[src/rtl/quick_spi_arbiter_pkg.sv]
// Shared types for the quick_spi round-robin arbiter.
package quick_spi_arbiter_pkg;

  typedef enum logic [2:0] {
    ST_IDLE   = 3'd0,
    ST_LAUNCH = 3'd1,
    ST_WAIT   = 3'd2,
    ST_DONE   = 3'd3,
    ST_ABORT  = 3'd4
  } state_t;

endpackage

[src/rtl/quick_spi_arbiter_rr_picker.sv]
// Combinational round-robin pick: first set req bit at or after ptr, wrapping.
module quick_spi_arbiter_rr_picker #(
  parameter int NUM_REQ = 4,
  parameter int PTR_W   = 2
) (
  input  logic [NUM_REQ-1:0] req,
  input  logic [PTR_W-1:0]   ptr,
  output logic [NUM_REQ-1:0] grant_next,
  output logic [PTR_W-1:0]   winner,
  output logic               valid
);

  int idx;

  always_comb begin
    grant_next = '0;
    winner     = '0;
    valid      = 1'b0;
    idx        = 0;
    for (int i = 0; i < NUM_REQ; i++) begin
      idx = int'(ptr) + i;
      if (idx >= NUM_REQ) idx = idx - NUM_REQ;
      if (!valid && req[idx]) begin
        valid           = 1'b1;
        winner          = PTR_W'(idx);
        grant_next[idx] = 1'b1;
      end
    end
  end

endmodule

[src/rtl/quick_spi_arbiter.sv]
// Round-robin sequencer sharing one quick_spi master among NUM_REQ requesters,
// with a watchdog that aborts transactions whose end never arrives.
module quick_spi_arbiter
  import quick_spi_arbiter_pkg::*;
#(
  parameter int NUM_REQ        = 4,
  parameter int SLAVE_WIDTH    = 2,
  parameter int OUT_WIDTH      = 16,
  parameter int IN_WIDTH       = 8,
  parameter int TIMEOUT_CYCLES = 4096
) (
  input  logic                           clk,
  input  logic                           reset,
  input  logic [NUM_REQ-1:0]             req,
  input  logic [NUM_REQ*SLAVE_WIDTH-1:0] req_slave,
  input  logic [NUM_REQ-1:0]             req_operation,
  input  logic [NUM_REQ*OUT_WIDTH-1:0]   req_wdata,
  output logic [NUM_REQ-1:0]             grant,
  output logic [NUM_REQ-1:0]             done,
  output logic [NUM_REQ-1:0]             error,
  output logic [IN_WIDTH-1:0]            rdata,
  output logic                           busy,
  output logic                           spi_enable,
  output logic                           spi_start,
  output logic [SLAVE_WIDTH-1:0]         spi_slave,
  output logic                           spi_operation,
  output logic [OUT_WIDTH-1:0]           spi_outgoing_data,
  input  logic                           spi_end,
  input  logic [IN_WIDTH-1:0]            spi_incoming_data
);

  localparam int PTR_W = (NUM_REQ > 1) ? $clog2(NUM_REQ) : 1;
  localparam int TMR_W = $clog2(TIMEOUT_CYCLES);

  state_t             state;
  logic [PTR_W-1:0]   ptr;
  logic [TMR_W-1:0]   timer;
  logic [NUM_REQ-1:0] pick_grant;
  logic [PTR_W-1:0]   pick_idx;
  logic               pick_valid;
  logic [PTR_W-1:0]   next_ptr;

  quick_spi_arbiter_rr_picker #(
    .NUM_REQ(NUM_REQ),
    .PTR_W  (PTR_W)
  ) u_picker (
    .req       (req),
    .ptr       (ptr),
    .grant_next(pick_grant),
    .winner    (pick_idx),
    .valid     (pick_valid)
  );

  // The winner drops to lowest priority for the next round.
  assign next_ptr = (pick_idx == PTR_W'(NUM_REQ - 1)) ? '0 : pick_idx + 1'b1;

  always_ff @(posedge clk) begin
    if (reset) begin
      state             <= ST_IDLE;
      ptr               <= '0;
      timer             <= '0;
      grant             <= '0;
      done              <= '0;
      error             <= '0;
      rdata             <= '0;
      busy              <= 1'b0;
      spi_enable        <= 1'b0;
      spi_start         <= 1'b0;
      spi_slave         <= '0;
      spi_operation     <= 1'b0;
      spi_outgoing_data <= '0;
    end else begin
      done      <= '0;
      error     <= '0;
      spi_start <= 1'b0;
      case (state)
        ST_IDLE: begin
          if (pick_valid) begin
            state             <= ST_LAUNCH;
            grant             <= pick_grant;
            ptr               <= next_ptr;
            timer             <= '0;
            busy              <= 1'b1;
            spi_enable        <= 1'b1;
            spi_start         <= 1'b1;
            spi_slave         <= req_slave[pick_idx*SLAVE_WIDTH +: SLAVE_WIDTH];
            spi_operation     <= req_operation[pick_idx];
            spi_outgoing_data <= req_wdata[pick_idx*OUT_WIDTH +: OUT_WIDTH];
          end
        end
        ST_LAUNCH: begin
          // Timer counts cycles since LAUNCH, so ABORT lands TIMEOUT_CYCLES after it.
          state <= ST_WAIT;
          timer <= timer + 1'b1;
        end
        ST_WAIT: begin
          if (spi_end) begin
            rdata      <= spi_incoming_data;
            done       <= grant;
            spi_enable <= 1'b0;
            state      <= ST_DONE;
          end else if (timer == TMR_W'(TIMEOUT_CYCLES - 1)) begin
            error      <= grant;
            spi_enable <= 1'b0;
            state      <= ST_ABORT;
          end else begin
            timer <= timer + 1'b1;
          end
        end
        ST_DONE, ST_ABORT: begin
          state <= ST_IDLE;
          grant <= '0;
          busy  <= 1'b0;
        end
        default: state <= ST_IDLE;
      endcase
    end
  end

endmodule

[config.mk]
export PLATFORM = asap7
export DESIGN_NAME = quick_spi_arbiter
export DESIGN_NICKNAME = d
export VERILOG_FILES = /design/src/rtl/quick_spi_arbiter_pkg.sv /design/src/rtl/quick_spi_arbiter_rr_picker.sv /design/src/rtl/quick_spi_arbiter.sv
export SDC_FILE = /design/constraint.sdc
export NUM_CORES = 1
export LEC_CHECK = 0
export BUFFER_PORTS_ARGS = -buffer_cell BUFx2_ASAP7_75t_R
export CORE_ASPECT_RATIO = 1.25
export CORE_MARGIN = 0.75
export CORE_UTILIZATION = 41
export CORNER = TC
export DETAILED_ROUTE_END_ITERATION = 10
export PLACE_DENSITY = 0.78
export SETUP_SLACK_MARGIN = 20.0
export SYNTH_ARGS = -nofsm -noshare
export SYNTH_HDL_FRONTEND = slang
export SYNTH_SLANG_ARGS = --single-unit
[constraint.sdc]
# times in ps, capacitances in fF
create_clock -name clk -period 380 [get_ports clk]
set_clock_uncertainty 5 [all_clocks]
set_input_delay 38 -clock clk [delete_from_list [all_inputs] [get_ports clk]]
set_output_delay 38 -clock clk [all_outputs]
set_load 0.5 [all_outputs]
==> results of run 1 <==
[per-stage QoR]
step / cell area, µm² / cells / hold slack, ps / total power [W] / worst slack [ps]
floorplan: 51.7 / 432 / 43.4 / 0.000427 / 95.2
global placement: 61.7 / 627 / 54.5 / 0.000471 / 63.5
detailed placement: 61.7 / 627 / 55.1 / 0.000474 / 59.9
CTS: 64.6 / 644 / 0.0608 / 0.000688 / 69.2
global route: 65.1 / 651 / 2.89 / 0.000707 / 59.2
finish: 65.1 / 651 / 4.78 / 0.000688 / 66.6
[flip-flops by register name (all words and copies together), names as in the netlist]
signal and flops:
spi_enable 1, error 4, spi_operation 1, timer 12
ptr 2, rdata 8, spi_start 1, done 4
state 3, busy 1, spi_outgoing_data 16, grant 4
spi_slave 2
[layout make-up]
type | instances | area share, %
repair buffers | 147 | 16.6
inverters | 71 | 4.77
multi-input cells | 266 | 43.7
clock buffers | 15 | 4.16
flip-flops and latches | 59 | 26.4
clock inverters | 1 | 0.179
well taps | 92 | 4.12
[worst register-to-register path, delay by kind of cell, from the launching register on]
family,cells,stage delay (ps)
compound gates,2,99
flops,1,81
simple gates,2,116
[Yosys cell counts (all sizes together)]
library cell  count
DFFHQN           59
AO21             27
NOR3              1
AOI21             2
INV              71
OR2               5
OR4              17
OR3              20
XOR2              1
OA211            17
NAND2             5
BUF              36
OA21              9
XNOR2             1
AND2             42
AND3             12
NOR2             27
AND5              5
OAI21             3
OA31              1
OAI22             1
AO31              1
AND4              3
OR5               2
AOI211            2
AO22             29
AO222            14
AO221             6
AO32             13
[worst min path at each step]
stage / slack, ps / start / end
global route: 3 / req[0] / grant[0]
CTS: 0.06 / spi_incoming_data[2] / rdata[2]
detailed placement: 55 / grant[2] / done[2]
finish: 5 / req[0] / grant[0]
floorplan: 43 / req[0] / grant[0]
global placement: 55 / grant[2] / done[2]
[kinds of logic after synthesis]
group                  synth area share (%)
AND/OR/NAND/NOR                        24.6
XOR/XNOR                              0.620
AO/OA/AOI/OAI                          29.8
buffers and inverters                  11.7
flip-flops                             33.2
[power groups by stage]
stage                     sequential, W  combinational [W]  clock [W]
after CTS                      0.000238           0.000229   0.000221
final                          0.000239           0.000230   0.000220
after floorplan                0.000241           0.000185          0
after global routing           0.000240           0.000241   0.000227
after detailed placement       0.000246           0.000227          0
after global placement         0.000246           0.000225          0
[layer usage]
layer / global-route usage [%] / vias to the layer above / part of all wire (%) / wire length, µm
M1: - / 1786 / - / -
M2: 19.7 / 2354 / 34 / 425
M3: 18.3 / 348 / 48 / 591
M4: 2.45 / 91 / 11 / 139
M5: 4.74 / 0 / 6.8 / 85
M6: 0 / 0 / 0 / 0
M7: 0 / - / 0 / 0
==> impl_metrics.ini, run 1 <==
[logic_synthesis]
yosysWarnings = 1
synth_cells = 432
ys_ff_latch = 59
synthTopCellsByArea = DFFHQNx1 33%, AO22x1 7.4%, AND2x2 7.1%
synth_area_um2 = 51.7
synth_top_area_share_pct = 33.2
syn_area_per_cell_um2 = 0.120
syn_nets = 523
synth_top_area_cell = DFFHQNx1
synth_seq_area_share_pct = 33.2
ys_types = 31

[clock_network]
cts_setup_buffers = 0
clk_latency_ps = 61
clock-sinks = 59
cts_tree = built
ctsHoldBuffers = 1
path_clk_slew_ps = 22
cts_root_buffer = BUFx4
ctsHtreeMaxLevel = 3
clockBufferDepth = 2
numCtsBuffers = 9
ctsResizeCount = 0

[worst_setup_path]
worstSetupEndpointType = flop
path_cells = AND3x1 > AND3x1 > OA211x2 > AO222x2
crit_arrival_ps = 358
reg2regPathDepth = 4
crit_path_start = state[0]
required_ps = 424
critical_path_class = flop to flop
cp_num_buf_inv = 0
critical_path.top_delay_family = simple AND/OR/NAND/NOR gates
r2r_setup_slack_ps = 67
slowest_stage = DFFHQNx1
slowest_delay_ps = 81
critPathMostFrequentCell = AND3x1
regToRegEndpoint = spi_outgoing_data[8]
cp-endpoint = spi_outgoing_data[8]
timing.rr.start = state[0]
cp_max_fo = 16
cp.depth = 4
start_kind = flop

[power_and_ir_drop]
power.share.combinational_pct = 33.4
internal-power_w = 0.000493
pwr-share-clk_pct = 31.9
switchingPower_w = 0.000196
switching_share_pct = 28.4
power_density_mw_per_mm2 = 10600
seqPwrFrac_pct = 34.7
ir_worst_vdd_uv = 3720
leakage_nw = 54.4

[drt]
drtPass1Iterations = 4
wl_per_cell_um = 1.91
finalWirelength_mm = 1.24
drtIter0Drc = 134
postRouteAntennaNets = 0
dr_total_vias = 4579
vias_per_cell = 7.03
drc = 0

[final_layout]
drive_above_1_share_pct = 45.4
num_antenna_cells = 0
final_common_cell = BUFx2
areaGrowthSynthToFinish_pct = 25.9
nFillCells = 611
num-nets-final = 645
fin_util_pct = 52.5
multi_input_area_um2 = 28.5
seqCellArea_um2 = 17.2
final_cell_mix = 141 x BUFx2, 71 x INVx1, 59 x DFFHQNx1

[placed_design]
portBuffers = 132
place_hpwl_um = 953
place.gp.congestion = 0.586

[global_route]
overflow = 0
grtUsageTotal_pct = 9.26
grt_start_max_net_pins = 41
grt_pass1_wl_mm = 1.97
grt_pass1_vias = 4344

[job]
cap_violations = 0

[floorplan]
num_io_pins = 133
die_area_um2 = 162
die_x_um = 11.5
placementRows = 46
initial_utilization_pct = 41.7
design.core.area_um2 = 124
die_h_um = 14.1

[timing]
grt_setup_unrepaired = no
fin_crit_sh_pct = 82.5
fin_crit_ps = 313
slew_headroom_pct = 67.6
setup_viol = 0
drv_slew = 0
finalSetupTns_ps = 0
max_freq_mhz = 3190
hold_violations = 0
tightest_slew_ps = 104

[min_path]
hold_path_class = input port to flop
whs_path_depth = 2

[run_status]
status = complete, no violations
Power figures use the tool's default switching activity.
==> inputs of run 2 (changes only) <==
--- a/config.mk
+++ b/config.mk
@@ -5,13 +5,14 @@
 export SDC_FILE = /design/constraint.sdc
 export NUM_CORES = 1
 export LEC_CHECK = 0
+export ABC_AREA = 1
 export BUFFER_PORTS_ARGS = -buffer_cell BUFx2_ASAP7_75t_R
 export CORE_ASPECT_RATIO = 1.25
 export CORE_MARGIN = 0.75
 export CORE_UTILIZATION = 41
 export CORNER = TC
 export DETAILED_ROUTE_END_ITERATION = 10
-export PLACE_DENSITY = 0.78
+export PLACE_DENSITY = 0.8
 export SETUP_SLACK_MARGIN = 20.0
 export SYNTH_ARGS = -nofsm -noshare
 export SYNTH_HDL_FRONTEND = slang
==> constraint.sdc (replaced) <==
# times in ps, capacitances in fF
create_clock -name clk -period 260 [get_ports clk]
set_clock_uncertainty 5 [all_clocks]
set_input_delay 26 -clock clk [delete_from_list [all_inputs] [get_ports clk]]
set_output_delay 26 -clock clk [all_outputs]
set_load 0.5 [all_outputs]
==> run 2 against run 1 <==
Net effect: the flow now finishes with violations (setup timing); sequential share of layout area is 7.4 points lower; first-iteration DRC count is 52% lower; synthesized cell count is 23% higher; critical endpoint is now spi_outgoing_data[1]; largest cell class unchanged.
==> impl_metrics.ini, run 2 <==
[final_layout]
final_common_cell = BUFx2
num-nets-final = 907
multi_input_area_um2 = 37.6
top_register = spi_outgoing_data
final_cell_mix = 215 x BUFx2, 83 x INVx1, 81 x AOI21x1
num_antenna_cells = 0
nFillCells = 597
seqCellArea_um2 = 17.2
drive_above_1_share_pct = 50.2
largestRegisters = spi_outgoing_data x16, timer x12, rdata x8
fin_area_um2 = 90.3
largest_reg_flops = 16
areaGrowthSynthToFinish_pct = 52.4

[timing]
fin_crit_ps = 348
drv_slew = 0
hold_violations = 0
setup_viol = 47
setup_slack_ps = -88.2
max_freq_mhz = 2870
tightest_slew_ps = 140
grt_setup_unrepaired = yes
slew_headroom_pct = 56.3
fin_crit_sh_pct = 134

[logic_synthesis]
ys_types = 28
synth_cells = 530
synth_commonest_cells = 87 x INVx1, 81 x AOI21x1, 79 x NAND2x1
syn_nets = 621
yosysWarnings = 1
syn_area_per_cell_um2 = 0.112
synthArstFlopShare_pct = 0
synthTopCellsByArea = DFFHQNx1 29%, AOI21x1 16%, NAND2x1 12%
synth_seq_area_share_pct = 29.0
ys.flop_type = DFFHQNx1
synth_area_um2 = 59.2
synth_top_area_share_pct = 29.0
post-synth-top-count-cell = INVx1
ys_ff_latch = 59
synth_top_area_cell = DFFHQNx1

[clock_network]
numCtsBuffers = 9
clock-sinks = 59
cts_root_buffer = BUFx4
clk_latency_ps = 62
clockBufferDepth = 2
ctsHtreeMaxLevel = 3
cts_tree = built
path_clk_slew_ps = 22

[power_and_ir_drop]
finalPower_w = 0.00256
power_density_mw_per_mm2 = 28300
leakage_nw = 84.3
ir_worst_vdd_uv = 11900

[worst_setup_path]
slowest_stage = DFFHQNx1
start_kind = flop
crit_arrival_ps = 392
reg2regPathDepth = 12
worstSetupEndpointType = flop
critical_path_class = flop to flop
path_cells = BUFx6f > XOR2x2 > OAI21x1 > BUFx3 > AOI21x1 > NAND2x1 > AOI21x1 > BUFx10 > NAND2x1 > AOI21x1 > NOR2x1 > AOI21x1
required_ps = 304
critical_path.top_delay_family = compound AO/OA/AOI/OAI gates
critPathMostFrequentCell = AOI21x1
cp_num_buf_inv = 3
slowest_delay_ps = 61
cp.depth = 12
cp_max_fo = 12

[drt]
wl_m2_um = 496
drc = 0
drtIter0Drc = 64
postRouteAntennaNets = 0
finalWirelength_mm = 1.62
drtPass1Iterations = 3
wl_per_cell_um = 1.76
vias_per_cell = 6.09
wl_m4_um = 162
dr_total_vias = 5594
wl_m3_um = 881

[placed_design]
place.gp.congestion = 0.567
placed_area_um2 = 76.8
portBuffers = 132
pre_cts_slack_ps = -79.6
place_hpwl_mm = 1.06

[floorplan]
die_area_um2 = 183
die_x_um = 12.3
placementRows = 49
initial_utilization_pct = 41.9
num_io_pins = 133
design.core.area_um2 = 141
die_h_um = 14.9

[job]
cap_violations = 0

[min_path]
hold_path_class = input port to flop
whs_path_depth = 5

[run_status]
status = complete, but fails checks
violations = setup timing

[global_route]
grt_start_max_net_pins = 43
grtUsageTotal_pct = 10.3
grt_pass1_vias = 5593
overflow = 0
grt_pass1_wl_mm = 2.47
run 2: cell types whose count changed in the layout (fill, tap and decap cells not counted), moves of 28 or more:
cell	previous run	this run
AND2x2	42	5
AO21x1	27	57
NAND2x1	5	57
BUFx2	141	215
AO22x1	29	1
AOI21x1	2	81
BUFx3	7	62
run 2: cells by family (layout without fill, tap and decap cells):
kind of cell / count (synthesis) / in the layout / share of synthesized area [%]
AOI/OAI and AO/OA: 176 / 176 / 31.7
xor gates and xnor gates: 7 / 7 / 1.90
DFF: 59 / 59 / 29.0
and+or+nand+nor: 170 / 170 / 26.1
buffers and inverters: 118 / 408 / 11.3
run 2: per-layer routing:
| layer | part of all wire (%) | global-route usage (%) | vias up |
|---|---|---|---|
| M6 | 0 | 0 | 0 |
| M2 | 31 | 19.3 | 2858 |
| M4 | 10 | 4.03 | 103 |
| M3 | 54 | 23.0 | 383 |
| M7 | 0 | 0 | - |
| M5 | 4.8 | 3.24 | 0 |
| M1 | - | - | 2250 |
run 2: final cells by class:
| class | count | share of cell area, % |
|---|---|---|
| sequential | 59 | 19.1 |
| multi-input combinational | 353 | 41.7 |
| clock inverter | 3 | 0.307 |
| timing repair buffer | 305 | 29.1 |
| clock buffer | 12 | 2.21 |
| inverter | 88 | 4.46 |
| tap | 98 | 3.16 |
run 2: tightest hold or removal path: stages:
cell,delay [ps]
BUFx2,16
INVx1,9
NOR3x1,13
NOR2x1,12
AOI21x1,9
run 2: through the flow:
stage	instances	utilization, %	hold WS (ps)	TNS (ps)
CTS	898	60.6	0.0642	-2822
finish	918	63.8	2.94	-3142
detailed placement	800	54.3	48.5	-2979
floorplan	530	-	30.1	-2789
global placement	800	54.3	48.5	-2644
global route	918	63.8	-0.197	-3586
run 2: timing repair:
action / in CTS / in global routing
endpoints found under the hold margin: 27 / 6
pin swaps: 9 / 19
cloned: 1 / 9
endpoints found under the setup margin: 57 / 54
hold buffers: 76 / 7
setup buffers: 6 / 4
resized for setup: 11 / 47
run 2: worst paths after layout:
path                 startpoint  slack [ps]               endpoint
hold reg to reg        grant[0]          60               grant[0]
hold / removal    req_wdata[47]           3  spi_outgoing_data[15]
setup / recovery         ptr[0]         -88   spi_outgoing_data[1]
setup reg to reg         ptr[0]         -88   spi_outgoing_data[1]
run 2: power breakdown:
part | switching, W | internal [W] | total, W
clock network | 0.000110 | 0.000161 | 0.000270
registers | 0.0000353 | 0.000389 | 0.000424
logic | 0.000980 | 0.000882 | 0.00186
total | 0.00112 | 0.00143 | 0.00256
==> inputs of run 3 (changes only) <==
--- a/config.mk
+++ b/config.mk
@@ -11,9 +11,12 @@
 export CORE_MARGIN = 0.75
 export CORE_UTILIZATION = 41
 export CORNER = TC
+export CTS_BUF_LIST = BUFx4_ASAP7_75t_R
 export DETAILED_ROUTE_END_ITERATION = 10
-export PLACE_DENSITY = 0.8
+export PLACE_DENSITY = 0.79
 export SETUP_SLACK_MARGIN = 20.0
 export SYNTH_ARGS = -nofsm -noshare
 export SYNTH_HDL_FRONTEND = slang
+export SYNTH_HIERARCHICAL = 1
+export SYNTH_MINIMUM_KEEP_SIZE = 0
 export SYNTH_SLANG_ARGS = --single-unit
==> run 3 against run 2 <==
Net effect: the flow still finishes with violations (setup timing); via count is 6.8% lower; final area is 8.8% lower; worst hold slack worse by 1.4 ps; global-route usage is 0.93 points lower; total power is 8.7% lower; core utilization is 7.9 points lower; register-to-register slack worse by 21 ps; die area is 2.8% higher; combinational power is 6% lower; fmax is 5.7% lower; worst setup slack worse by 21 ps; clock-buffer cell count stayed put; largest power group unchanged.
==> impl_metrics.ini, run 3 <==
[placed_design]
placed_cells = 776
placed_area_um2 = 76.9
place.gp.congestion = 0.578
portBuffers = 132
place_hpwl_mm = 1.11

[power_and_ir_drop]
leakage_nw = 77.3
ir_worst_vdd_uv = 9630
power_density_mw_per_mm2 = 28300

[final_layout]
final_cell_mix = 148 x BUFx2, 131 x OA21x2, 67 x INVx1
areaGrowthSynthToFinish_pct = 34.8
final_cells = 829
top_register = spi_outgoing_data
largest_reg_flops = 16
largestRegisters = spi_outgoing_data x16, timer x12, rdata x8
num-nets-final = 815
num_antenna_cells = 0
fin_area_um2 = 82.3
drive_above_1_share_pct = 59.4
final_common_cell = BUFx2

[drt]
finalWirelength_mm = 1.43
drtIter0Drc = 102
dr_total_vias = 5215
wl_per_cell_um = 1.73
drtPass1Iterations = 2
postRouteAntennaNets = 0
drc = 0
vias_per_cell = 6.29

[logic_synthesis]
ys_ff_latch = 59
ys.flop_type = DFFHQNx1
synth_seq_area_share_pct = 28.2
syn_area_per_cell_um2 = 0.118
syn_nets = 607
synth_top_area_cell = DFFHQNx1
yosysWarnings = 33
synth_area_um2 = 61.1
post-synth-top-count-cell = OA21x2
synth_commonest_cells = 131 x OA21x2, 72 x INVx1, 59 x DFFHQNx1
ys_types = 30
synth_cells = 516
synth_top_area_share_pct = 28.2
synthTopCellsByArea = DFFHQNx1 28%, OA21x2 22%, AOI21x1 5.7%
synthArstFlopShare_pct = 0

[min_path]
hold_path_class = input port to flop
whs_path_depth = 3

[worst_setup_path]
critical_path.top_delay_family = compound AO/OA/AOI/OAI gates
cp.depth = 13
path_cells = INVx2 > BUFx6f > AOI21x1 > NAND2x1 > OAI21x1 > OAI21x1 > INVx1 > AOI21x1 > BUFx6f > BUFx4 > OA21x2 > OA21x2 > OA21x2
crit_arrival_ps = 415
cp_num_buf_inv = 5
start_kind = flop
critical_path_class = flop to flop
slowest_delay_ps = 54
required_ps = 305
slowest_stage = DFFHQNx1
reg2regPathDepth = 13
worstSetupEndpointType = flop
cp_max_fo = 9
r2r_setup_slack_ps = -109
critPathMostFrequentCell = OA21x2

[global_route]
grt_pass1_vias = 5255
grt_start_max_net_pins = 31
overflow = 0
grt_pass1_wl_mm = 2.30
grtUsageTotal_pct = 9.37

[timing]
tightest_slew_ps = 78.3
fin_crit_sh_pct = 142
hold_violations = 0
max_freq_mhz = 2710
setup_slack_ps = -109
slew_headroom_pct = 75.5
fin_crit_ps = 369
grt_setup_unrepaired = yes
drv_slew = 0
setup_viol = 41
finalSetupTns_ps = -4012

[clock_network]
clock-sinks = 59
cts_root_buffer = BUFx4
clk_latency_ps = 62
ctsHtreeMaxLevel = 3
clockBufferDepth = 2
numCtsBuffers = 9
path_clk_slew_ps = 19
cts_tree = built

[floorplan]
die_x_um = 12.4
initial_utilization_pct = 41.5
placementRows = 50
num_io_pins = 133
die_h_um = 15.1
die_area_um2 = 188
design.core.area_um2 = 147

[job]
cap_violations = 0

[run_status]
status = complete, but fails checks
violations = setup timing
==> run 3: changes by cell type after synthesis, sizes merged, moves of 7 or more <==
cell / before / now
OR2: 15 / 0
OA21: 18 / 131
AOI21: 81 / 30
NAND3: 1 / 18
NOR2: 44 / 37
INV: 88 / 76
NAND2: 79 / 48
OR3: 5 / 19
OAI21: 14 / 26
AO21: 58 / 9
==> run 3: worst min-delay path, delay by kind of cell <==
| family | cells | cell delay (ps) |
|---|---|---|
| buffers and inverters | 2 | 30 |
| AND/OR/NAND/NOR | 1 | 23 |
==> run 3: area by class of cell <==
type	instances	area, µm²
clock inverter	4	0.248
tap	100	2.92
fill	774	64.9
sequential	59	17.2
timing repair buffer	229	19.1
clock buffer	12	1.22
inverter	76	3.51
multi-input combinational	349	38.1
==> run 3: worst paths after layout <==
kind                               start                    end
worst max-delay path              ptr[0]  spi_outgoing_data[11]
worst min-delay path             spi_end               state[2]
worst max register to register    ptr[0]  spi_outgoing_data[11]
worst min register to register  grant[0]               error[0]
==> run 3: power breakdown <==
part / internal [W] / switching [W]
logic: 0.000945 / 0.000790
clock network: 0.0000864 / 0.0000985
registers: 0.000389 / 0.0000251
total: 0.00142 / 0.000913
==> run 3: cells by family after synthesis <==
kind of cell | Yosys count | synth area share, %
and+or+nand+nor | 143 | 24.7
xor gates and xnor gates | 8 | 2.15
AOI/OAI and AO/OA | 198 | 34.3
DFF | 59 | 28.2
buffers and inverters | 108 | 10.6
==> run 3: timing repair <==
| action | 4_1_cts | 5_1_grt |
|---|---|---|
| endpoints found under the setup margin | 45 | 54 |
| endpoints found under the hold margin | 8 | 8 |
| cloned | 4 | 0 |
| setup buffers | 6 | 11 |
| gates resized for setup | 14 | 6 |
| hold buffers | 8 | 8 |
| pin swaps | 13 | 11 |
==> run 3: routing by layer <==
metal	wire length [µm]	vias to the layer above	track usage (%)
M6	0	0	0
M4	118	94	3.25
M5	76	0	3.58
M7	0	-	0
M2	478	2744	17.9
M3	758	274	20.5
M1	-	2103	-
==> run 3: metrics by stage <==
step / hold slack [ps] / worst slack [ps] / utilization, % / power, W
after CTS: 0.170 / -103 / 54.8 / 0.00231
after global placement: 62.3 / -101 / 52.2 / 0.00199
after detailed placement: 62.3 / -106 / 52.2 / 0.00201
final: 1.57 / -109 / 55.9 / 0.00233
after floorplan: 45.4 / -126 / - / 0.00175
after global routing: 0.0360 / -121 / 55.9 / 0.00242
